`src/rtl/kgp_control_fsm.sv`:
```
// Multi-cycle main control FSM for the KGP-RISC datapath.
// Every output is a flop loaded from the next-state decode, so no input reaches an output combinationally.
//
// state    | meaning
// ---------+-------------------------------------------------------------
// S_FETCH  | instr_ready high, waiting for instr_valid
// S_DECODE | opcode latched, ALUOp/func_code presented
// S_EXEC   | ALU operating; branch/jump resolve the PC here
// S_MEM    | load/store in flight, bounded by MEM_TIMEOUT
// S_WB     | register write-back and PC+4 update
// S_HALT   | absorbing stop (HALT opcode, illegal func, memory timeout)
module kgp_control_fsm #(
  parameter int FUNC_W      = 8,
  parameter int MEM_TIMEOUT = 15
) (
  input  logic              clk_i,
  input  logic              rst_ni,
  input  logic [31:0]       instr_i,
  input  logic              instr_valid_i,
  output logic              instr_ready_o,
  input  logic              mem_ready_i,
  input  logic              zero_flag_i,
  output logic [2:0]        alu_op_o,
  output logic [FUNC_W-1:0] func_code_o,
  output logic              reg_write_o,
  output logic              mem_read_o,
  output logic              mem_write_o,
  output logic              pc_write_o,
  output logic [1:0]        pc_src_o,
  output logic              halted_o,
  output logic              error_o
);

  localparam logic [2:0] S_FETCH  = 3'd0;
  localparam logic [2:0] S_DECODE = 3'd1;
  localparam logic [2:0] S_EXEC   = 3'd2;
  localparam logic [2:0] S_MEM    = 3'd3;
  localparam logic [2:0] S_WB     = 3'd4;
  localparam logic [2:0] S_HALT   = 3'd5;

  localparam logic [2:0] OP_RTYPE  = 3'd0;
  localparam logic [2:0] OP_IMM    = 3'd1;
  localparam logic [2:0] OP_LOAD   = 3'd2;
  localparam logic [2:0] OP_STORE  = 3'd3;
  localparam logic [2:0] OP_BRZ    = 3'd4;
  localparam logic [2:0] OP_SHIFT  = 3'd5;
  localparam logic [2:0] OP_JUMP   = 3'd6;
  localparam logic [2:0] OP_HALT   = 3'd7;

  localparam logic [1:0] PC_SEQ    = 2'd0;
  localparam logic [1:0] PC_BRANCH = 2'd1;
  localparam logic [1:0] PC_JUMP   = 2'd2;

  localparam int CNT_W = $clog2(MEM_TIMEOUT + 1);
  localparam logic [CNT_W-1:0] CNT_LOAD = CNT_W'(MEM_TIMEOUT - 1);
  localparam logic [FUNC_W-1:0] FUNC_ONE = {{(FUNC_W-1){1'b0}}, 1'b1};

  logic [2:0]        state_q, state_d;
  logic [2:0]        op_q, op_d;
  logic [CNT_W-1:0]  cnt_q, cnt_d;
  logic [2:0]        alu_op_q, alu_op_d;
  logic [FUNC_W-1:0] func_q, func_d;
  logic              error_q, error_d;
  logic              reg_write_d, pc_write_d;
  logic [1:0]        pc_src_d;
  logic              instr_ready_q, reg_write_q, mem_read_q, mem_write_q;
  logic              pc_write_q, halted_q;
  logic [1:0]        pc_src_q;
  logic              func_onehot;

  function automatic logic [2:0] alu_class(input logic [2:0] op);
    case (op)
      OP_RTYPE: alu_class = 3'd0;
      OP_IMM:   alu_class = 3'd1;
      OP_LOAD:  alu_class = 3'd3;
      OP_STORE: alu_class = 3'd3;
      OP_BRZ:   alu_class = 3'd4;
      OP_SHIFT: alu_class = 3'd5;
      OP_JUMP:  alu_class = 3'd6;
      default:  alu_class = 3'd0;
    endcase
  endfunction

  assign func_onehot = (func_q != '0) && ((func_q & (func_q - FUNC_ONE)) == '0);

  // Pulses are registered on the edge where the decision is made, so a branch,
  // jump or store PC update is visible in the first FETCH cycle that follows.
  always_comb begin
    state_d     = state_q;
    op_d        = op_q;
    cnt_d       = cnt_q;
    alu_op_d    = alu_op_q;
    func_d      = func_q;
    error_d     = error_q;
    reg_write_d = 1'b0;
    pc_write_d  = 1'b0;
    pc_src_d    = PC_SEQ;
    case (state_q)
      S_FETCH: begin
        if (instr_valid_i && instr_ready_q) begin
          op_d     = instr_i[31:29];
          alu_op_d = alu_class(instr_i[31:29]);
          func_d   = (instr_i[31:29] == OP_RTYPE) ? instr_i[FUNC_W-1:0] : '0;
          state_d  = S_DECODE;
        end
      end
      S_DECODE: begin
        if (op_q == OP_HALT) begin
          state_d = S_HALT;
        end else if (op_q == OP_RTYPE && !func_onehot) begin
          state_d = S_HALT;
          error_d = 1'b1;
        end else begin
          state_d = S_EXEC;
        end
      end
      S_EXEC: begin
        case (op_q)
          OP_BRZ: begin
            pc_write_d = 1'b1;
            pc_src_d   = zero_flag_i ? PC_BRANCH : PC_SEQ;
            state_d    = S_FETCH;
          end
          OP_JUMP: begin
            pc_write_d = 1'b1;
            pc_src_d   = PC_JUMP;
            state_d    = S_FETCH;
          end
          OP_LOAD, OP_STORE: begin
            cnt_d   = CNT_LOAD;
            state_d = S_MEM;
          end
          default: begin
            reg_write_d = 1'b1;
            pc_write_d  = 1'b1;
            state_d     = S_WB;
          end
        endcase
      end
      S_MEM: begin
        // mem_ready is checked first so it wins over a coincident timeout
        if (mem_ready_i) begin
          pc_write_d = 1'b1;
          if (op_q == OP_LOAD) begin
            reg_write_d = 1'b1;
            state_d     = S_WB;
          end else begin
            state_d = S_FETCH;
          end
        end else if (cnt_q == '0) begin
          state_d = S_HALT;
          error_d = 1'b1;
        end else begin
          cnt_d = cnt_q - 1'b1;
        end
      end
      S_WB:    state_d = S_FETCH;
      S_HALT:  state_d = S_HALT;
      default: state_d = S_FETCH;
    endcase
    if (state_d == S_FETCH || state_d == S_HALT) begin
      alu_op_d = '0;
      func_d   = '0;
    end
  end

  always_ff @(posedge clk_i or negedge rst_ni) begin
    if (!rst_ni) begin
      state_q       <= S_FETCH;
      op_q          <= '0;
      cnt_q         <= '0;
      alu_op_q      <= '0;
      func_q        <= '0;
      error_q       <= 1'b0;
      instr_ready_q <= 1'b0;
      reg_write_q   <= 1'b0;
      mem_read_q    <= 1'b0;
      mem_write_q   <= 1'b0;
      pc_write_q    <= 1'b0;
      pc_src_q      <= PC_SEQ;
      halted_q      <= 1'b0;
    end else begin
      state_q       <= state_d;
      op_q          <= op_d;
      cnt_q         <= cnt_d;
      alu_op_q      <= alu_op_d;
      func_q        <= func_d;
      error_q       <= error_d;
      instr_ready_q <= (state_d == S_FETCH);
      reg_write_q   <= reg_write_d;
      mem_read_q    <= (state_d == S_MEM) && (op_d == OP_LOAD);
      mem_write_q   <= (state_d == S_MEM) && (op_d == OP_STORE);
      pc_write_q    <= pc_write_d;
      pc_src_q      <= pc_src_d;
      halted_q      <= (state_d == S_HALT);
    end
  end

  assign instr_ready_o = instr_ready_q;
  assign alu_op_o      = alu_op_q;
  assign func_code_o   = func_q;
  assign reg_write_o   = reg_write_q;
  assign mem_read_o    = mem_read_q;
  assign mem_write_o   = mem_write_q;
  assign pc_write_o    = pc_write_q;
  assign pc_src_o      = pc_src_q;
  assign halted_o      = halted_q;
  assign error_o       = error_q;

endmodule

```
`config.mk`:
```
export PLATFORM = ihp-sg13g2
export DESIGN_NAME = kgp_control_fsm
export DESIGN_NICKNAME = d
export VERILOG_FILES = /design/src/rtl/kgp_control_fsm.sv
export SDC_FILE = /design/constraint.sdc
export NUM_CORES = 1
export LEC_CHECK = 0
export ABC_AREA = 0
export BUFFER_PORTS_ARGS = -buffer_cell sg13g2_buf_2
export CAP_MARGIN = 20
export CORE_MARGIN = 20
export CORE_UTILIZATION = 40
export CTS_BUF_LIST = sg13g2_buf_4 sg13g2_buf_8
export DETAILED_ROUTE_END_ITERATION = 10
export GPL_TIMING_DRIVEN = 0
export PLACE_DENSITY = 0.66
export SLEW_MARGIN = 0
export SYNTH_ARGS = -nofsm -noshare
export SYNTH_HDL_FRONTEND = slang
export SYNTH_SLANG_ARGS = --single-unit
```
`constraint.sdc`:
```
create_clock -name clk_i -period 1.3 [get_ports clk_i]
set_input_delay 0.195 -clock clk_i [delete_from_list [all_inputs] [get_ports clk_i]]
set_output_delay 0.195 -clock clk_i [all_outputs]
set_load 0.005 [all_outputs]
```
Yosys cells after proc, flatten, opt, wreduce, memory -nomap -nowiden
Index checks and enable logic that the tools add are counted.

Flip-flop bits (word level): 30. Output and inout port bits: 20.

$add $sub $neg: 2. Equal/unequal tests: 25. Mux-type cells: 37. Bitwise operators: 1. Reductions and logical operators: 25.

Operators with widths (number): 2-to-1 mux 3 bit (11); 2-to-1 mux 8 bit (4); case mux 3 bit (5 select lines) (2); equality test 3 x 2 -> 1 bit, second input constant (9); equality test 3 bit, second input constant (8); zero test 3 bit (4); 2-to-1 mux 4 bit (3); inequality test 2 bit, second input constant (6); 2-to-1 mux 1 bit (10); bitwise AND 8 bit (1); zero test 8 bit (1); case mux 4 bit (2 select lines) (1); nonzero test 2 bit (4); nonzero test 8 bit (1); subtractor 8 x 1 -> 8 bit, second input constant (1); equality test 3 x 1 -> 1 bit, second input constant (2); case mux 1 bit (2 select lines) (3); case mux 3 bit (2 select lines) (1); OR reduction 2 bit (3); logical AND 1 bit (5); AND reduction 5 bit (1); zero test 4 bit (1); case mux 2 bit (2 select lines) (1); AND reduction 4 bit (1); 6 further kinds (6).

Depth between registers and ports, before layout
Gate-level depths: netlist of the first run.

Word-level depth: 13. Gate-level depth with buffers: 8.

Least setup slack after synthesis of the first run
No wires, ideal clock.

Path type: flip-flop to flip-flop. Start: register func_q[1] (netlist: func_code_o[1]). End: register func_q[0] (netlist: func_code_o[0]). Library setup time: 136 ps. Arrival: 1061 ps. Data required time: 1164 ps. Setup slack: 103 ps. Cell stages (with the launch flop): 7. Buffers on the path: 1. Path through: dfrbpq_1 or3_1 or3_1 a221oi_1 a21oi_2 buf_8 nor4_2.

Word-level cells in the longest chain between the ends: 13. Elaborated cells between the ends (all ways): 17. Classes of those cells: add/sub: 1; eq/ne: 1; mux: 4; bitwise: 1; reduce/logical: 10.

Ends and longest elaborated chain: start: declaration (RTL line 62) `logic [FUNC_W-1:0] func_q, func_d;`; start signal: assignment (RTL line 187) `func_q <= func_d;`; subtractor 8 x 1 -> 8 bit (RTL line 84) `assign func_onehot = (func_q != '0) && ((func_q & (func_q - FUNC_ONE)) == '0);`; bitwise AND 8 bit (RTL line 84); zero test 8 bit (RTL line 84); logical AND 1 bit (*) (RTL line 84); zero test 1 bit (*) (RTL line 110) `end else if (op_q == OP_RTYPE && !func_onehot) begin`; logical AND 1 bit (*) (RTL line 110); 2-to-1 mux 3 bit (*) (RTL line 110); 2-to-1 mux 3 bit (*) (RTL line 108) `if (op_q == OP_HALT) begin`; case mux 3 bit (5 select lines) (*) (RTL line 98) `case (state_q)`; equality test 3 bit or zero test 3 bit (tied branches) (RTL line 161) `if (state_d == S_FETCH || state_d == S_HALT) begin`; logical OR 1 bit (*) (RTL line 161); nonzero test 2 bit (no line); AND reduction 2 bit (no line).

Every way passes the cells marked *; elsewhere a longest branch is shown, timed or not. A chain may end at the register's enable or synchronous reset.

Worst setup path in the final report of the first run
Start: register func_q[1] (netlist: func_code_o[1]). End: register func_q[3] (netlist: func_code_o[3]).

Same word-level chain as after synthesis.

==> report_table.html, run 1 <==
<table>
<tr><th>Metric</th><th>Value</th></tr>
<tr><th colspan="2">Timing</th></tr>
<tr><td>Pins over their fanout limit</td><td>0</td></tr>
<tr><td>Slew HR</td><td>between 80% and 90%</td></tr>
<tr><td>Crit path time final</td><td>1.30 ns</td></tr>
<tr><td>Final clock skew</td><td>a little under 0.005 ns</td></tr>
<tr><td>Max-slew violation total from the final report</td><td>0</td></tr>
<tr><td>Post-route worst setup slack</td><td>-0.00432 ns</td></tr>
<tr><td>RSZ-0062 raised after global routing</td><td>true</td></tr>
<tr><td>Final count of hold timing violations</td><td>0</td></tr>
<tr><td>Worst Tran Pin Value</td><td>~0.3 ns</td></tr>
<tr><td>Final number of setup-violating endpoints</td><td>1</td></tr>
<tr><td>Achievable frequency</td><td>roughly 0.77 GHz</td></tr>
<tr><td>WHS</td><td>roughly 0.15 ns</td></tr>
<tr><td>Period utilization</td><td>100%</td></tr>
<tr><th colspan="2">Detailed routing</th></tr>
<tr><td>Number of violations reported at the end of detailed-routing iteration 0</td><td>69</td></tr>
<tr><td>Avg Vias per Cell</td><td>~6.3</td></tr>
<tr><td>Antenna Violating Nets Remaining</td><td>0</td></tr>
<tr><td>Metal4 WL post-DR</td><td>approximately 200 um</td></tr>
<tr><td>Number of optimization iterations in the first detailed-route pass</td><td>4</td></tr>
<tr><td>Via Count</td><td>1427</td></tr>
<tr><td>Total routed wire length on the Metal2 layer</td><td>between 3000 and 4000 um</td></tr>
<tr><td>Metal3 wire length</td><td>approximately 2600 um</td></tr>
<tr><td>DR DRC count</td><td>0</td></tr>
<tr><td>Total routed wirelength</td><td>slightly above 6000 um</td></tr>
<tr><td>Detailed-route wire length per cell</td><td>about 27 um</td></tr>
<tr><th colspan="2">Cells and area</th></tr>
<tr><td>Core Util, Final</td><td>about 55%</td></tr>
<tr><td>Share of layout cells above drive strength 1</td><td>between 30% and 40%</td></tr>
<tr><td>FF/Latch Area</td><td>1480 um2</td></tr>
<tr><td>Footprint of the multi-input gates</td><td>1270 um2</td></tr>
<tr><td>Number of diodes</td><td>0</td></tr>
<tr><td>Number of nets at the end of the flow</td><td>~270</td></tr>
<tr><td>Fillcell total</td><td>360</td></tr>
<tr><td>Relative area change from synthesis to final layout</td><td>30.8%</td></tr>
<tr><th colspan="2">Logic synthesis</th></tr>
<tr><td>Share of synthesized area occupied by flip-flops and latches</td><td>52.3%</td></tr>
<tr><td>Mapped cell area</td><td>between 2000 and 3000 um2</td></tr>
<tr><td>Post-synthesis cell type count</td><td>30</td></tr>
<tr><td>Top cell type's share of synthesized area</td><td>approximately 52%</td></tr>
<tr><td>Post-synthesis area per instance</td><td>around 19 um2</td></tr>
<tr><td>Synth area leaders</td><td>dfrbpq_1, nor4_2, a22oi_1, o21ai_1, nor4_1</td></tr>
<tr><td>Most frequent cell after synthesis</td><td>dfrbpq_1</td></tr>
<tr><td>Dominant combinational cell family by area after synthesis</td><td>simple AND/OR/NAND/NOR gates</td></tr>
<tr><td>Most instantiated cells after synthesis</td><td>dfrbpq_1, o21ai_1, a22oi_1</td></tr>
<tr><td>Register bit total from synthesis</td><td>30</td></tr>
<tr><td>Primary flip-flop cell chosen by synthesis mapping</td><td>dfrbpq_1</td></tr>
<tr><td>Post-synth top area cell</td><td>dfrbpq_1</td></tr>
<tr><td>Cells after synthesis</td><td>150</td></tr>
<tr><td>Yosys synthesis warning count</td><td>1</td></tr>
<tr><td>Simple logic cell fraction of the synthesized area</td><td>between 20% and 30%</td></tr>
<tr><td>Parity-gate share of the synthesized area counting xor and xnor cells</td><td>0%</td></tr>
<tr><td>Post-Synthesis Net Count</td><td>around 190</td></tr>
<tr><td>Complex-gate fraction of the synthesized area</td><td>a little over an eighth</td></tr>
<tr><td>Mux share of post-synthesis cell area</td><td>1.94%</td></tr>
<tr><th colspan="2">Clock network</th></tr>
<tr><td>Clock slew seen by the registers of the worst setup and hold paths</td><td>~0.04 ns</td></tr>
<tr><td>Clock tree from TritonCTS</td><td>built</td></tr>
<tr><td>Clock Tree Root</td><td>buf_4</td></tr>
<tr><td>TritonCTS buffer count</td><td>9</td></tr>
<tr><td>Clock latency at the later pin of the worst-skew pair</td><td>between 0.2 and 0.25 ns</td></tr>
<tr><td>CTS hold repair buffers</td><td>0</td></tr>
<tr><td>Number of clock sinks seen by CTS</td><td>30</td></tr>
<tr><td>Number of H-tree levels</td><td>3</td></tr>
<tr><td>Buffer levels on the longest clock path</td><td>2</td></tr>
<tr><th colspan="2">Worst setup path</th></tr>
<tr><td>CP endpoint kind</td><td>flip-flop</td></tr>
<tr><td>Nature of the critical path startpoint</td><td>flip-flop</td></tr>
<tr><td>Endpoint required time on the critical path</td><td>between 1 and 1.5 ns</td></tr>
<tr><td>Data arrival, critical path</td><td>1.39 ns</td></tr>
<tr><td>CP Launch Point</td><td>func_code_o[1]</td></tr>
<tr><td>Launch point of the worst reg-to-reg path</td><td>func_code_o[1]</td></tr>
<tr><td>Largest fanout of any net on the critical path</td><td>8</td></tr>
<tr><td>Setup CP Type</td><td>flip-flop to flip-flop</td></tr>
<tr><th colspan="2">Floorplanning</th></tr>
<tr><td>Starting Density</td><td>a little over two fifths</td></tr>
<tr><td>Die span in x</td><td>124 um</td></tr>
<tr><td>Die Footprint</td><td>between 15000 and 20000 um2</td></tr>
<tr><td>Vertical die dimension</td><td>roughly 120 um</td></tr>
<tr><td>Taps Inserted</td><td>0</td></tr>
<tr><td>IO Count</td><td>57</td></tr>
<tr><td>Placement Rows</td><td>21</td></tr>
<tr><td>Core outline area</td><td>roughly 6600 um2</td></tr>
<tr><th colspan="2">Flow run</th></tr>
<tr><td>Count of maximum capacitance violations</td><td>0</td></tr>
<tr><th colspan="2">Power</th></tr>
<tr><td>Reported leakage power</td><td>between 200 and 250 nW</td></tr>
<tr><td>Maximum vdd ir drop</td><td>0.00696 V</td></tr>
<tr><td>Pwr per Cell Area</td><td>~900 nW/um2</td></tr>
<tr><th colspan="2">Outcome</th></tr>
<tr><td>Violations in the final reports</td><td>negative setup slack</td></tr>
<tr><td>Run status</td><td>finished with violations</td></tr>
<tr><th colspan="2">Worst hold path</th></tr>
<tr><td>Worst min path class</td><td>primary input to flip-flop</td></tr>
<tr><td>Hold Crit Start</td><td>zero_flag_i</td></tr>
<tr><th colspan="2">Global route</th></tr>
<tr><td>Antenna violations before repair</td><td>0</td></tr>
<tr><td>Aggregate global-route resource usage</td><td>5.53%</td></tr>
<tr><td>Largest net degree at the start of global routing</td><td>9</td></tr>
<tr><td>Vias in the first global route</td><td>roughly 1400</td></tr>
<tr><td>Global-route wire length before repair</td><td>9240 um</td></tr>
<tr><td>Overflow left after global routing</td><td>0</td></tr>
<tr><th colspan="2">Place</th></tr>
<tr><td>IO Port Bufs</td><td>35</td></tr>
<tr><td>Detailed-placement wirelength estimate</td><td>~4300 um</td></tr>
<tr><td>Global placement routability congestion</td><td>around 0.53</td></tr>
</table>
[where the power goes]
group / switching, mW / internal, mW / total (mW)
registers: 0.141 / 1.59 / 1.73
clock network: 0.216 / 0.257 / 0.473
logic: 0.583 / 0.603 / 1.19
[layout make-up]
class	count	share of cell area, %
plain buffers	7	2.47
inverters	4	0.592
multi-input cells	108	34.6
repair buffers	68	18.3
clock buffers	9	3.55
clock inverters	2	0.296
flip-flops and latches	30	40.2
[final timing paths]
check | to | slack (ns) | depth (start not counted)
hold reg to reg | cnt_q[3] | 0.33 | 2
max in group asynchronous | func_code_o[1] | 0.46 | 4
hold / removal | pc_src_o[0] | 0.15 | 3
min in group asynchronous | state_q[2] | 0.26 | 2
setup / recovery | func_code_o[3] | -0.004 | 7
setup reg to reg | func_code_o[3] | -0.004 | 7
[what timing repair did]
action,in CTS,in global routing
endpoints found under the setup margin,15,18
pin swaps,9,15
resized for setup,24,8
hold endpoints to repair,0,0
setup buffers,21,5
[cells in the final DEF (no fill, tap or decap), drive strengths merged]
cell type / count
buf: 84
dfrbpq: 30
nor4: 15
o21ai: 12
a22oi: 11
nand2: 7
nor3: 7
inv: 6
nand2b: 6
nor2: 6
nor2b: 6
nand3: 5
a21oi: 5
nand3b: 4
a21o: 4
or3: 4
a221oi: 3
mux2: 3
or2: 3
and3: 3
nand4: 2
and2: 2
[per-layer routing]
layer / vias up / part of all wire [%] / global-route usage (%)
Metal5: - / 0 / 0
Metal4: 0 / 3.3 / 0
Metal3: 42 / 43 / 8.50
Metal2: 645 / 54 / 14.4
Metal1: 740 / - / -
[worst max-delay path: stages, from the launching register on]
cell and delay [ns]:
dfrbpq_2 0.19, or3_1 0.16, or3_1 0.16, a221oi_1 0.22, a21oi_2 0.14, buf_8 0.10, buf_16 0.08, nor4_2 0.11
[registers in the layout, indices dropped and copies added (netlist names)]
name           cells
pc_src_o           2
func_code_o        8
alu_op_o           3
error_o            1
reg_write_o        1
mem_write_o        1
instr_ready_o      1
op_q               3
cnt_q              4
mem_read_o         1
state_q            3
halted_o           1
pc_write_o         1
[through the flow]
| step | cells | cell area (um2) | power, mW | TNS, ns | setup slack (ns) |
|---|---|---|---|---|---|
| 6_report | 228 | 3680 | 3.39 | -0.00432 | -0.00432 |
| 5_1_grt | 228 | 3680 | 3.56 | -0.650 | -0.0741 |
| 4_1_cts | 225 | 3620 | 3.33 | 0 | 0.000895 |
| 3_5_place_dp | 196 | 3210 | 2.67 | -3.66 | -0.328 |
| 3_3_place_gp | 185 | 3130 | 2.59 | -0.278 | -0.0381 |
| 2_1_floorplan | 150 | 2810 | 2.34 | 0 | 0.103 |
[cell families after synthesis]
group	count (synthesis)
buffers and inverters	12
AND/OR/NAND/NOR	70
AO/OA/AOI/OAI	35
multiplexers	3
flip-flops	30
Power figures use the tool's default switching activity.
==> inputs of run 2 (changes only) <==
CORE_MARGIN = 30   (was 20)
clock period = 1.2 ns   (was 1.3 ns; I/O delays follow)
==> run 2 against run 1 <==
- the flow still finishes with violations (negative setup slack)
- critical path depth did not move
- total power grew 9.7%
- routed wire length increased by 8.0%
- count of clock-buffer cells in the layout did not move
- hold slack got worse by 0.015 ns
- fmax fell by 1.9%
- via count fell by 2.2%
- cell count decreased by 1.8%
- critical path type unchanged
- critical endpoint is now func_code_o[4]
- highest routed layer unchanged
==> report_table.html, run 2 (same netlist as run 1, synthesis figures left out) <==
<table>
<tr><th>Metric</th><th>Value</th></tr>
<tr><th colspan="2">Global route</th></tr>
<tr><td>Metal3 usage in global routing</td><td>6.48% (-2.0 points)</td></tr>
<tr><td>GR Layer Usage Metal2</td><td>12.2% (-2.2 points)</td></tr>
<tr><td>Busiest metal layer after global routing</td><td>Metal2</td></tr>
<tr><td>Antenna violations before repair</td><td>0 (unchanged)</td></tr>
<tr><td>Largest net degree at the start of global routing</td><td>9 (unchanged)</td></tr>
<tr><td>Aggregate global-route resource usage</td><td>4.50% (-1.0 points)</td></tr>
<tr><td>Global-route wire length before repair</td><td>9760 um (+5.6%)</td></tr>
<tr><td>Overflow left after global routing</td><td>0 (unchanged)</td></tr>
<tr><td>Metal4 routing resource usage after global routing</td><td>0% (unchanged)</td></tr>
<tr><td>Vias in the first global route</td><td>1446 (+2.8%)</td></tr>
<tr><th colspan="2">Clock network</th></tr>
<tr><td>Number of clock sinks seen by CTS</td><td>30 (unchanged)</td></tr>
<tr><td>Clock tree from TritonCTS</td><td>built</td></tr>
<tr><td>CTS hold repair buffers</td><td>0 (unchanged)</td></tr>
<tr><td>Clock latency at the later pin of the worst-skew pair</td><td>0.22 ns (about the same)</td></tr>
<tr><td>Clock slew seen by the registers of the worst setup and hold paths</td><td>0.04 ns (about the same)</td></tr>
<tr><td>Number of H-tree levels</td><td>3 (unchanged)</td></tr>
<tr><td>Buffer levels on the longest clock path</td><td>2 (unchanged)</td></tr>
<tr><td>Clock Tree Root</td><td>buf_4</td></tr>
<tr><td>TritonCTS buffer count</td><td>9 (unchanged)</td></tr>
<tr><th colspan="2">Detailed routing</th></tr>
<tr><td>Number of optimization iterations in the first detailed-route pass</td><td>4 (unchanged)</td></tr>
<tr><td>DR DRC count</td><td>0 (unchanged)</td></tr>
<tr><td>Number of violations reported at the end of detailed-routing iteration 0</td><td>90 (+30%)</td></tr>
<tr><td>Detailed-route wire length per cell</td><td>29.2 um (+9.9%)</td></tr>
<tr><td>Via Count</td><td>1395 (-2.2%)</td></tr>
<tr><td>Antenna Violating Nets Remaining</td><td>0 (unchanged)</td></tr>
<tr><td>Avg Vias per Cell</td><td>6.23 (-0.50%)</td></tr>
<tr><td>Total routed wirelength</td><td>6540 um (+8.0%)</td></tr>
<tr><th colspan="2">Timing</th></tr>
<tr><td>Final total negative setup slack</td><td>-1.33 ns (-1.32 ns)</td></tr>
<tr><td>Crit path time final</td><td>1.33 ns (+0.0255 ns)</td></tr>
<tr><td>Worst Tran Pin Value</td><td>0.292 ns (-0.0105 ns)</td></tr>
<tr><td>Pins over their fanout limit</td><td>0 (unchanged)</td></tr>
<tr><td>Achievable frequency</td><td>0.752 GHz (-1.9%)</td></tr>
<tr><td>Slew HR</td><td>88.3% (+0.42 points)</td></tr>
<tr><td>Post-route worst setup slack</td><td>-0.130 ns (-0.126 ns)</td></tr>
<tr><td>Period utilization</td><td>111% (+10 points)</td></tr>
<tr><td>Final number of setup-violating endpoints</td><td>14 (+13)</td></tr>
<tr><td>Final clock skew</td><td>0.00690 ns (+0.00200 ns)</td></tr>
<tr><td>Max-slew violation total from the final report</td><td>0 (unchanged)</td></tr>
<tr><td>Final count of hold timing violations</td><td>0 (unchanged)</td></tr>
<tr><td>RSZ-0062 raised after global routing</td><td>true</td></tr>
<tr><th colspan="2">Power</th></tr>
<tr><td>Maximum vdd ir drop</td><td>0.0104 V (+50%)</td></tr>
<tr><td>Reported leakage power</td><td>224 nW (+7.9%)</td></tr>
<tr><td>Pwr per Cell Area</td><td>1020 nW/um2 (+10%)</td></tr>
<tr><th colspan="2">Place</th></tr>
<tr><td>Global placement routability congestion</td><td>0.527 (-0.25%)</td></tr>
<tr><td>IO Port Bufs</td><td>35 (unchanged)</td></tr>
<tr><td>Cell area reported after detailed placement</td><td>3210 um2 (unchanged)</td></tr>
<tr><td>Detailed-placement wirelength estimate</td><td>4800 um (+10%)</td></tr>
<tr><th colspan="2">Worst setup path</th></tr>
<tr><td>Number of cells on the worst reg-to-reg path</td><td>7 (unchanged)</td></tr>
<tr><td>Reg2Reg Setup Slack</td><td>-0.13 ns (-0.13 ns)</td></tr>
<tr><td>Setup CP Type</td><td>flip-flop to flip-flop</td></tr>
<tr><td>Endpoint required time on the critical path</td><td>1.28 ns (-0.10 ns)</td></tr>
<tr><td>Data arrival, critical path</td><td>1.41 ns (+0.02 ns)</td></tr>
<tr><td>Nature of the critical path startpoint</td><td>flip-flop</td></tr>
<tr><td>CP endpoint kind</td><td>flip-flop</td></tr>
<tr><td>Largest fanout of any net on the critical path</td><td>8 (unchanged)</td></tr>
<tr><th colspan="2">Floorplanning</th></tr>
<tr><td>Die span in x</td><td>144 um (+16%)</td></tr>
<tr><td>Vertical die dimension</td><td>144 um (+16%)</td></tr>
<tr><td>Placement Rows</td><td>22 (+4.8%)</td></tr>
<tr><td>IO Count</td><td>57 (unchanged)</td></tr>
<tr><td>Core outline area</td><td>6950 um2 (+4.8%)</td></tr>
<tr><td>Taps Inserted</td><td>0 (unchanged)</td></tr>
<tr><td>Die Footprint</td><td>20700 um2 (+35%)</td></tr>
<tr><td>Starting Density</td><td>40.5% (-1.9 points)</td></tr>
<tr><th colspan="2">Worst hold path</th></tr>
<tr><td>Number of instances on the worst hold path</td><td>3 (unchanged)</td></tr>
<tr><td>Worst min path class</td><td>primary input to flip-flop</td></tr>
<tr><th colspan="2">Outcome</th></tr>
<tr><td>Violations in the final reports</td><td>negative setup slack</td></tr>
<tr><td>Run status</td><td>finished with violations</td></tr>
<tr><th colspan="2">Cells and area</th></tr>
<tr><td>Most common library cell in the layout ignoring fill and taps</td><td>buf_2</td></tr>
<tr><td>Fillcell total</td><td>411 (+14%)</td></tr>
<tr><td>Number of diodes</td><td>0 (unchanged)</td></tr>
<tr><td>Most frequent cells in the layout</td><td>buf_2, dfrbpq_1, buf_1</td></tr>
<tr><td>Footprint of the multi-input gates</td><td>1270 um2 (-0.14%)</td></tr>
<tr><td>Flip-flop count of the largest register after layout</td><td>8 (unchanged)</td></tr>
<tr><td>FF/Latch Area</td><td>1480 um2 (+0.24%)</td></tr>
<tr><td>Relative area change from synthesis to final layout</td><td>30.3%</td></tr>
<tr><td>Post-route cell area</td><td>3660 um2 (-0.35%)</td></tr>
<tr><td>Share of layout cells above drive strength 1</td><td>40.2% (+2.5 points)</td></tr>
<tr><td>Number of nets at the end of the flow</td><td>261 (-1.5%)</td></tr>
<tr><th colspan="2">Flow run</th></tr>
<tr><td>Count of maximum capacitance violations</td><td>0 (unchanged)</td></tr>
</table>
==> run 2: cell types whose count changed in the layout (fill, tap and decap cells not counted), moves of 2 or more <==
cell	delta
buf_1	-4
buf_4	-3
buf_8	+2
dfrbpq_1	-2
dfrbpq_2	+2
==> run 2: routing by layer <==
layer	vias to the layer above	wire length [um]
Metal3	30	2580
Metal2	628	3840
Metal4	0	113
Metal5	-	0
Metal1	737	-
==> run 2: power breakdown <==
part	switching (mW)	total, mW	internal (mW)
logic	0.641	1.32	0.679
clock network	0.233	0.511	0.278
registers	0.162	1.89	1.73
total	1.04	3.72	2.68
==> run 2: timing repair <==
| item | in CTS | in global routing |
|---|---|---|
| setup buffers | 18 | 6 |
| gates resized for setup | 30 | 8 |
| pin swaps | 15 | 10 |
| setup endpoints to repair | 21 | 20 |
| endpoints found under the hold margin | 0 | 0 |
==> run 2: critical path: stages (launching register included) <==
cell and delay (ns):
dfrbpq_2 0.19, or3_1 0.17, or3_1 0.16, a221oi_1 0.21, a21oi_2 0.15, buf_8 0.11, buf_16 0.08, nor4_2 0.13
==> run 2: final timing paths <==
kind	from	endpoint
max	func_code_o[0]	func_code_o[4]
min	zero_flag_i	pc_src_o[0]
max reg2reg	func_code_o[0]	func_code_o[4]
min reg2reg	cnt_q[3]	cnt_q[3]
max in group asynchronous	rst_ni	error_o
min in group asynchronous	rst_ni	func_code_o[6]
==> run 2: cell type report <==
type	instances	area share, %
sequential	30	40.5
multi-input combinational	108	34.7
timing repair buffer	65	17.9
clock buffer	9	3.57
buffer	6	2.48
inverter	4	0.644
clock inverter	2	0.297
==> run 2: through the flow <==
| step | setup WS, ns | std cells | hold WS (ns) | utilization [%] | total power, mW |
|---|---|---|---|---|---|
| 3_5_place_dp | -0.466 | 196 | 0.298 | 46.2 | 2.90 |
| 3_3_place_gp | -0.122 | 185 | 0.293 | 45.0 | 2.81 |
| 5_1_grt | -0.167 | 224 | 0.114 | 52.7 | 3.91 |
| 6_report | -0.130 | 224 | 0.130 | 52.7 | 3.72 |
| 4_1_cts | -0.0902 | 220 | 0.121 | 51.9 | 3.67 |
| 2_1_floorplan | 0.00295 | 150 | 0.277 | - | 2.53 |
==> inputs of run 3 (changes only) <==
SETUP_SLACK_MARGIN = 0.4   (was default)
==> run 3 against run 2 <==
- highest routed layer unchanged
- total power grew 12%
- sequential share of layout area shrank 4.1 points
- critical endpoint is now func_code_o[7]
- sequential power is essentially flat
- routed wire length grew 4.4%
- non-clock buffer count grew 13
- the flow still finishes with violations (negative setup slack)
- die area is the same
- via count grew 7.3%
==> report_table.html, run 3 (same netlist as run 1, synthesis figures left out) <==
<table>
<tr><th>Metric</th><th>Value</th></tr>
<tr><th colspan="2">Outcome</th></tr>
<tr><td>Run status</td><td>finished with violations</td></tr>
<tr><td>Violations in the final reports</td><td>negative setup slack</td></tr>
<tr><th colspan="2">Worst hold path</th></tr>
<tr><td>Worst min path class</td><td>primary input to flip-flop</td></tr>
<tr><td>End of the worst hold path</td><td>pc_src_o[0]</td></tr>
<tr><td>Number of instances on the worst hold path</td><td>3 (unchanged)</td></tr>
<tr><td>Hold Crit Start</td><td>zero_flag_i</td></tr>
<tr><th colspan="2">Power</th></tr>
<tr><td>Internal power summed over all cells</td><td>3.03 mW (+13%)</td></tr>
<tr><td>Comb pwr share</td><td>41.8% (+6.3 points)</td></tr>
<tr><td>Switching share of power</td><td>27.5% (-0.38 points)</td></tr>
<tr><td>Portion of total power attributed to sequential cells</td><td>45.5% (-5.3 points)</td></tr>
<tr><td>Maximum vdd ir drop</td><td>0.00371 V (-64%)</td></tr>
<tr><td>Switching power of the nets</td><td>1.15 mW (+11%)</td></tr>
<tr><td>Part of the total power dissipated in the clock network</td><td>12.8% (-0.9 points)</td></tr>
<tr><td>Pwr per Cell Area</td><td>1020 nW/um2 (+0.66%)</td></tr>
<tr><td>Tot Pwr</td><td>4.18 mW (+12%)</td></tr>
<tr><td>Reported leakage power</td><td>214 nW (-4.8%)</td></tr>
<tr><th colspan="2">Cells and area</th></tr>
<tr><td>Relative area change from synthesis to final layout</td><td>45.4%</td></tr>
<tr><td>FF/Latch Area</td><td>1490 um2 (+0.37%)</td></tr>
<tr><td>Footprint of the multi-input gates</td><td>1320 um2 (+4.3%)</td></tr>
<tr><td>Most common library cell in the layout ignoring fill and taps</td><td>buf_2</td></tr>
<tr><td>Flip-flop count of the largest register after layout</td><td>8 (unchanged)</td></tr>
<tr><td>Fillcell total</td><td>363 (-12%)</td></tr>
<tr><td>Share of layout cells above drive strength 1</td><td>47.5% (+7.3 points)</td></tr>
<tr><td>Number of diodes</td><td>0 (unchanged)</td></tr>
<tr><td>Most frequent cells in the layout</td><td>buf_2, dfrbpq_1, buf_1</td></tr>
<tr><td>Number of nets at the end of the flow</td><td>274 (+5.0%)</td></tr>
<tr><td>Core Util, Final</td><td>58.8% (+6.1 points)</td></tr>
<tr><th colspan="2">Floorplanning</th></tr>
<tr><td>Vertical die dimension</td><td>144 um (unchanged)</td></tr>
<tr><td>Starting Density</td><td>40.5% (unchanged)</td></tr>
<tr><td>Die Footprint</td><td>20700 um2 (unchanged)</td></tr>
<tr><td>Placement Rows</td><td>22 (unchanged)</td></tr>
<tr><td>IO Count</td><td>57 (unchanged)</td></tr>
<tr><td>Taps Inserted</td><td>0 (unchanged)</td></tr>
<tr><td>Core outline area</td><td>6950 um2 (unchanged)</td></tr>
<tr><td>Die span in x</td><td>144 um (unchanged)</td></tr>
<tr><th colspan="2">Worst setup path</th></tr>
<tr><td>Largest fanout of any net on the critical path</td><td>8 (unchanged)</td></tr>
<tr><td>Nature of the critical path startpoint</td><td>flip-flop</td></tr>
<tr><td>Worst R2R End</td><td>func_code_o[7]</td></tr>
<tr><td>Number of cells on the worst reg-to-reg path</td><td>9 (+2)</td></tr>
<tr><td>Endpoint required time on the critical path</td><td>1.29 ns (about the same)</td></tr>
<tr><td>Launch point of the worst reg-to-reg path</td><td>state_q[1]</td></tr>
<tr><td>Data arrival, critical path</td><td>1.39 ns (-0.02 ns)</td></tr>
<tr><td>CP endpoint kind</td><td>flip-flop</td></tr>
<tr><td>Reg2Reg Setup Slack</td><td>-0.10 ns (+0.03 ns)</td></tr>
<tr><td>Setup CP Type</td><td>flip-flop to flip-flop</td></tr>
<tr><th colspan="2">Detailed routing</th></tr>
<tr><td>DR DRC count</td><td>0 (unchanged)</td></tr>
<tr><td>Number of violations reported at the end of detailed-routing iteration 0</td><td>69 (-23%)</td></tr>
<tr><td>Antenna Violating Nets Remaining</td><td>0 (unchanged)</td></tr>
<tr><td>Avg Vias per Cell</td><td>6.24 (+0.16%)</td></tr>
<tr><td>Via Count</td><td>1497 (+7.3%)</td></tr>
<tr><td>Number of optimization iterations in the first detailed-route pass</td><td>4 (unchanged)</td></tr>
<tr><td>Detailed-route wire length per cell</td><td>28.4 um (-2.6%)</td></tr>
<tr><td>Total routed wirelength</td><td>6820 um (+4.4%)</td></tr>
<tr><th colspan="2">Timing</th></tr>
<tr><td>Final number of setup-violating endpoints</td><td>13 (-1)</td></tr>
<tr><td>Crit path time final</td><td>1.30 ns (-0.0261 ns)</td></tr>
<tr><td>Final count of hold timing violations</td><td>0 (unchanged)</td></tr>
<tr><td>Max-slew violation total from the final report</td><td>0 (unchanged)</td></tr>
<tr><td>Final total negative setup slack</td><td>-0.736 ns (+0.591 ns)</td></tr>
<tr><td>Period utilization</td><td>109% (-2.2 points)</td></tr>
<tr><td>Post-route worst setup slack</td><td>-0.104 ns (+0.0261 ns)</td></tr>
<tr><td>Worst Tran Pin Value</td><td>0.243 ns (-0.0492 ns)</td></tr>
<tr><td>Final clock skew</td><td>0.00383 ns (-0.00307 ns)</td></tr>
<tr><td>RSZ-0062 raised after global routing</td><td>true</td></tr>
<tr><td>Achievable frequency</td><td>0.767 GHz (+2.0%)</td></tr>
<tr><td>Slew HR</td><td>90.3% (+2.0 points)</td></tr>
<tr><td>Pins over their fanout limit</td><td>0 (unchanged)</td></tr>
<tr><th colspan="2">Clock network</th></tr>
<tr><td>Clock slew seen by the registers of the worst setup and hold paths</td><td>0.04 ns (about the same)</td></tr>
<tr><td>Number of clock sinks seen by CTS</td><td>30 (unchanged)</td></tr>
<tr><td>TritonCTS buffer count</td><td>9 (unchanged)</td></tr>
<tr><td>Clock tree from TritonCTS</td><td>built</td></tr>
<tr><td>Clock latency at the later pin of the worst-skew pair</td><td>0.22 ns (about the same)</td></tr>
<tr><td>Buffer levels on the longest clock path</td><td>2 (unchanged)</td></tr>
<tr><td>Clock Tree Root</td><td>buf_4</td></tr>
<tr><td>Number of H-tree levels</td><td>3 (unchanged)</td></tr>
<tr><th colspan="2">Global route</th></tr>
<tr><td>Aggregate global-route resource usage</td><td>4.48% (-0.025 points)</td></tr>
<tr><td>Antenna violations before repair</td><td>0 (unchanged)</td></tr>
<tr><td>Vias in the first global route</td><td>1462 (+1.1%)</td></tr>
<tr><td>Global-route wire length before repair</td><td>9670 um (-0.89%)</td></tr>
<tr><td>Largest net degree at the start of global routing</td><td>9 (unchanged)</td></tr>
<tr><td>Overflow left after global routing</td><td>0 (unchanged)</td></tr>
<tr><th colspan="2">Flow run</th></tr>
<tr><td>Count of maximum capacitance violations</td><td>0 (unchanged)</td></tr>
<tr><th colspan="2">Place</th></tr>
<tr><td>Global placement routability congestion</td><td>0.536 (+1.8%)</td></tr>
<tr><td>IO Port Bufs</td><td>35 (unchanged)</td></tr>
<tr><td>Detailed-placement wirelength estimate</td><td>4630 um (-3.5%)</td></tr>
</table>
run 3: cell types whose count changed in the layout (fill, tap and decap cells not counted), sizes merged:
cell | before | now
buf | 80 | 93
inv | 6 | 9
run 3: repair_timing:
action                     4_1_cts  5_1_grt
hold buffers                     0        0
gates resized for setup         34       23
setup buffers                   22        8
setup endpoints to repair       38       40
pin swaps                       16       14
hold endpoints to repair         0        0
run 3: worst max path at each step:
stage	start	end	cells after the start	slack, ns
4_1_cts	func_code_o[0]	func_code_o[7]	7	-0.08
3_5_place_dp	state_q[1]	func_code_o[7]	9	-0.37
5_1_grt	state_q[1]	func_code_o[7]	9	-0.14
6_report	state_q[1]	func_code_o[7]	9	-0.10
3_3_place_gp	func_code_o[0]	halted_o	6	-0.07
2_1_floorplan	func_code_o[2]	halted_o	6	0.04
run 3: critical path: stages, from the launching register on:
cell	delay, ns
dfrbpq_2	0.19
buf_8	0.08
buf_16	0.07
nand2b_1	0.09
o21ai_1	0.16
a221oi_1	0.14
nor2b_2	0.13
buf_8	0.09
buf_16	0.08
nor4_2	0.13
run 3: area by class of cell:
class | instances | area share (%)
plain buffers | 8 | 3.64
multi-input cells | 108 | 32.4
repair buffers | 76 | 23.1
clock inverters | 5 | 0.666
inverters | 4 | 0.577
flip-flops and latches | 30 | 36.4
clock buffers | 9 | 3.20
run 3: per-layer routing:
layer | track usage [%] | routed length, um | vias to the layer above
Metal3 | 7.39 | 2980 | 44
Metal5 | 0 | 0 | -
Metal1 | - | - | 763
Metal2 | 10.9 | 3640 | 690
Metal4 | 0 | 201 | 0
run 3: stage by stage:
step	hold slack, ns	cells	setup WS [ns]	cell area (um2)
6_report	0.124	240	-0.104	4090
3_3_place_gp	0.287	185	-0.0701	3210
4_1_cts	0.105	232	-0.0824	3890
2_1_floorplan	0.277	150	0.0407	2890
3_5_place_dp	0.291	196	-0.365	3290
5_1_grt	0.101	240	-0.142	4090
run 3: power groups by stage:
stage	Clock (mW)	Combinational [mW]	Sequential [mW]
4_1_cts	0.548	1.55	1.89
5_1_grt	0.591	1.85	1.92
2_1_floorplan	0	0.787	1.86
3_3_place_gp	0	1.05	1.89
3_5_place_dp	0	1.10	1.90
6_report	0.534	1.74	1.90
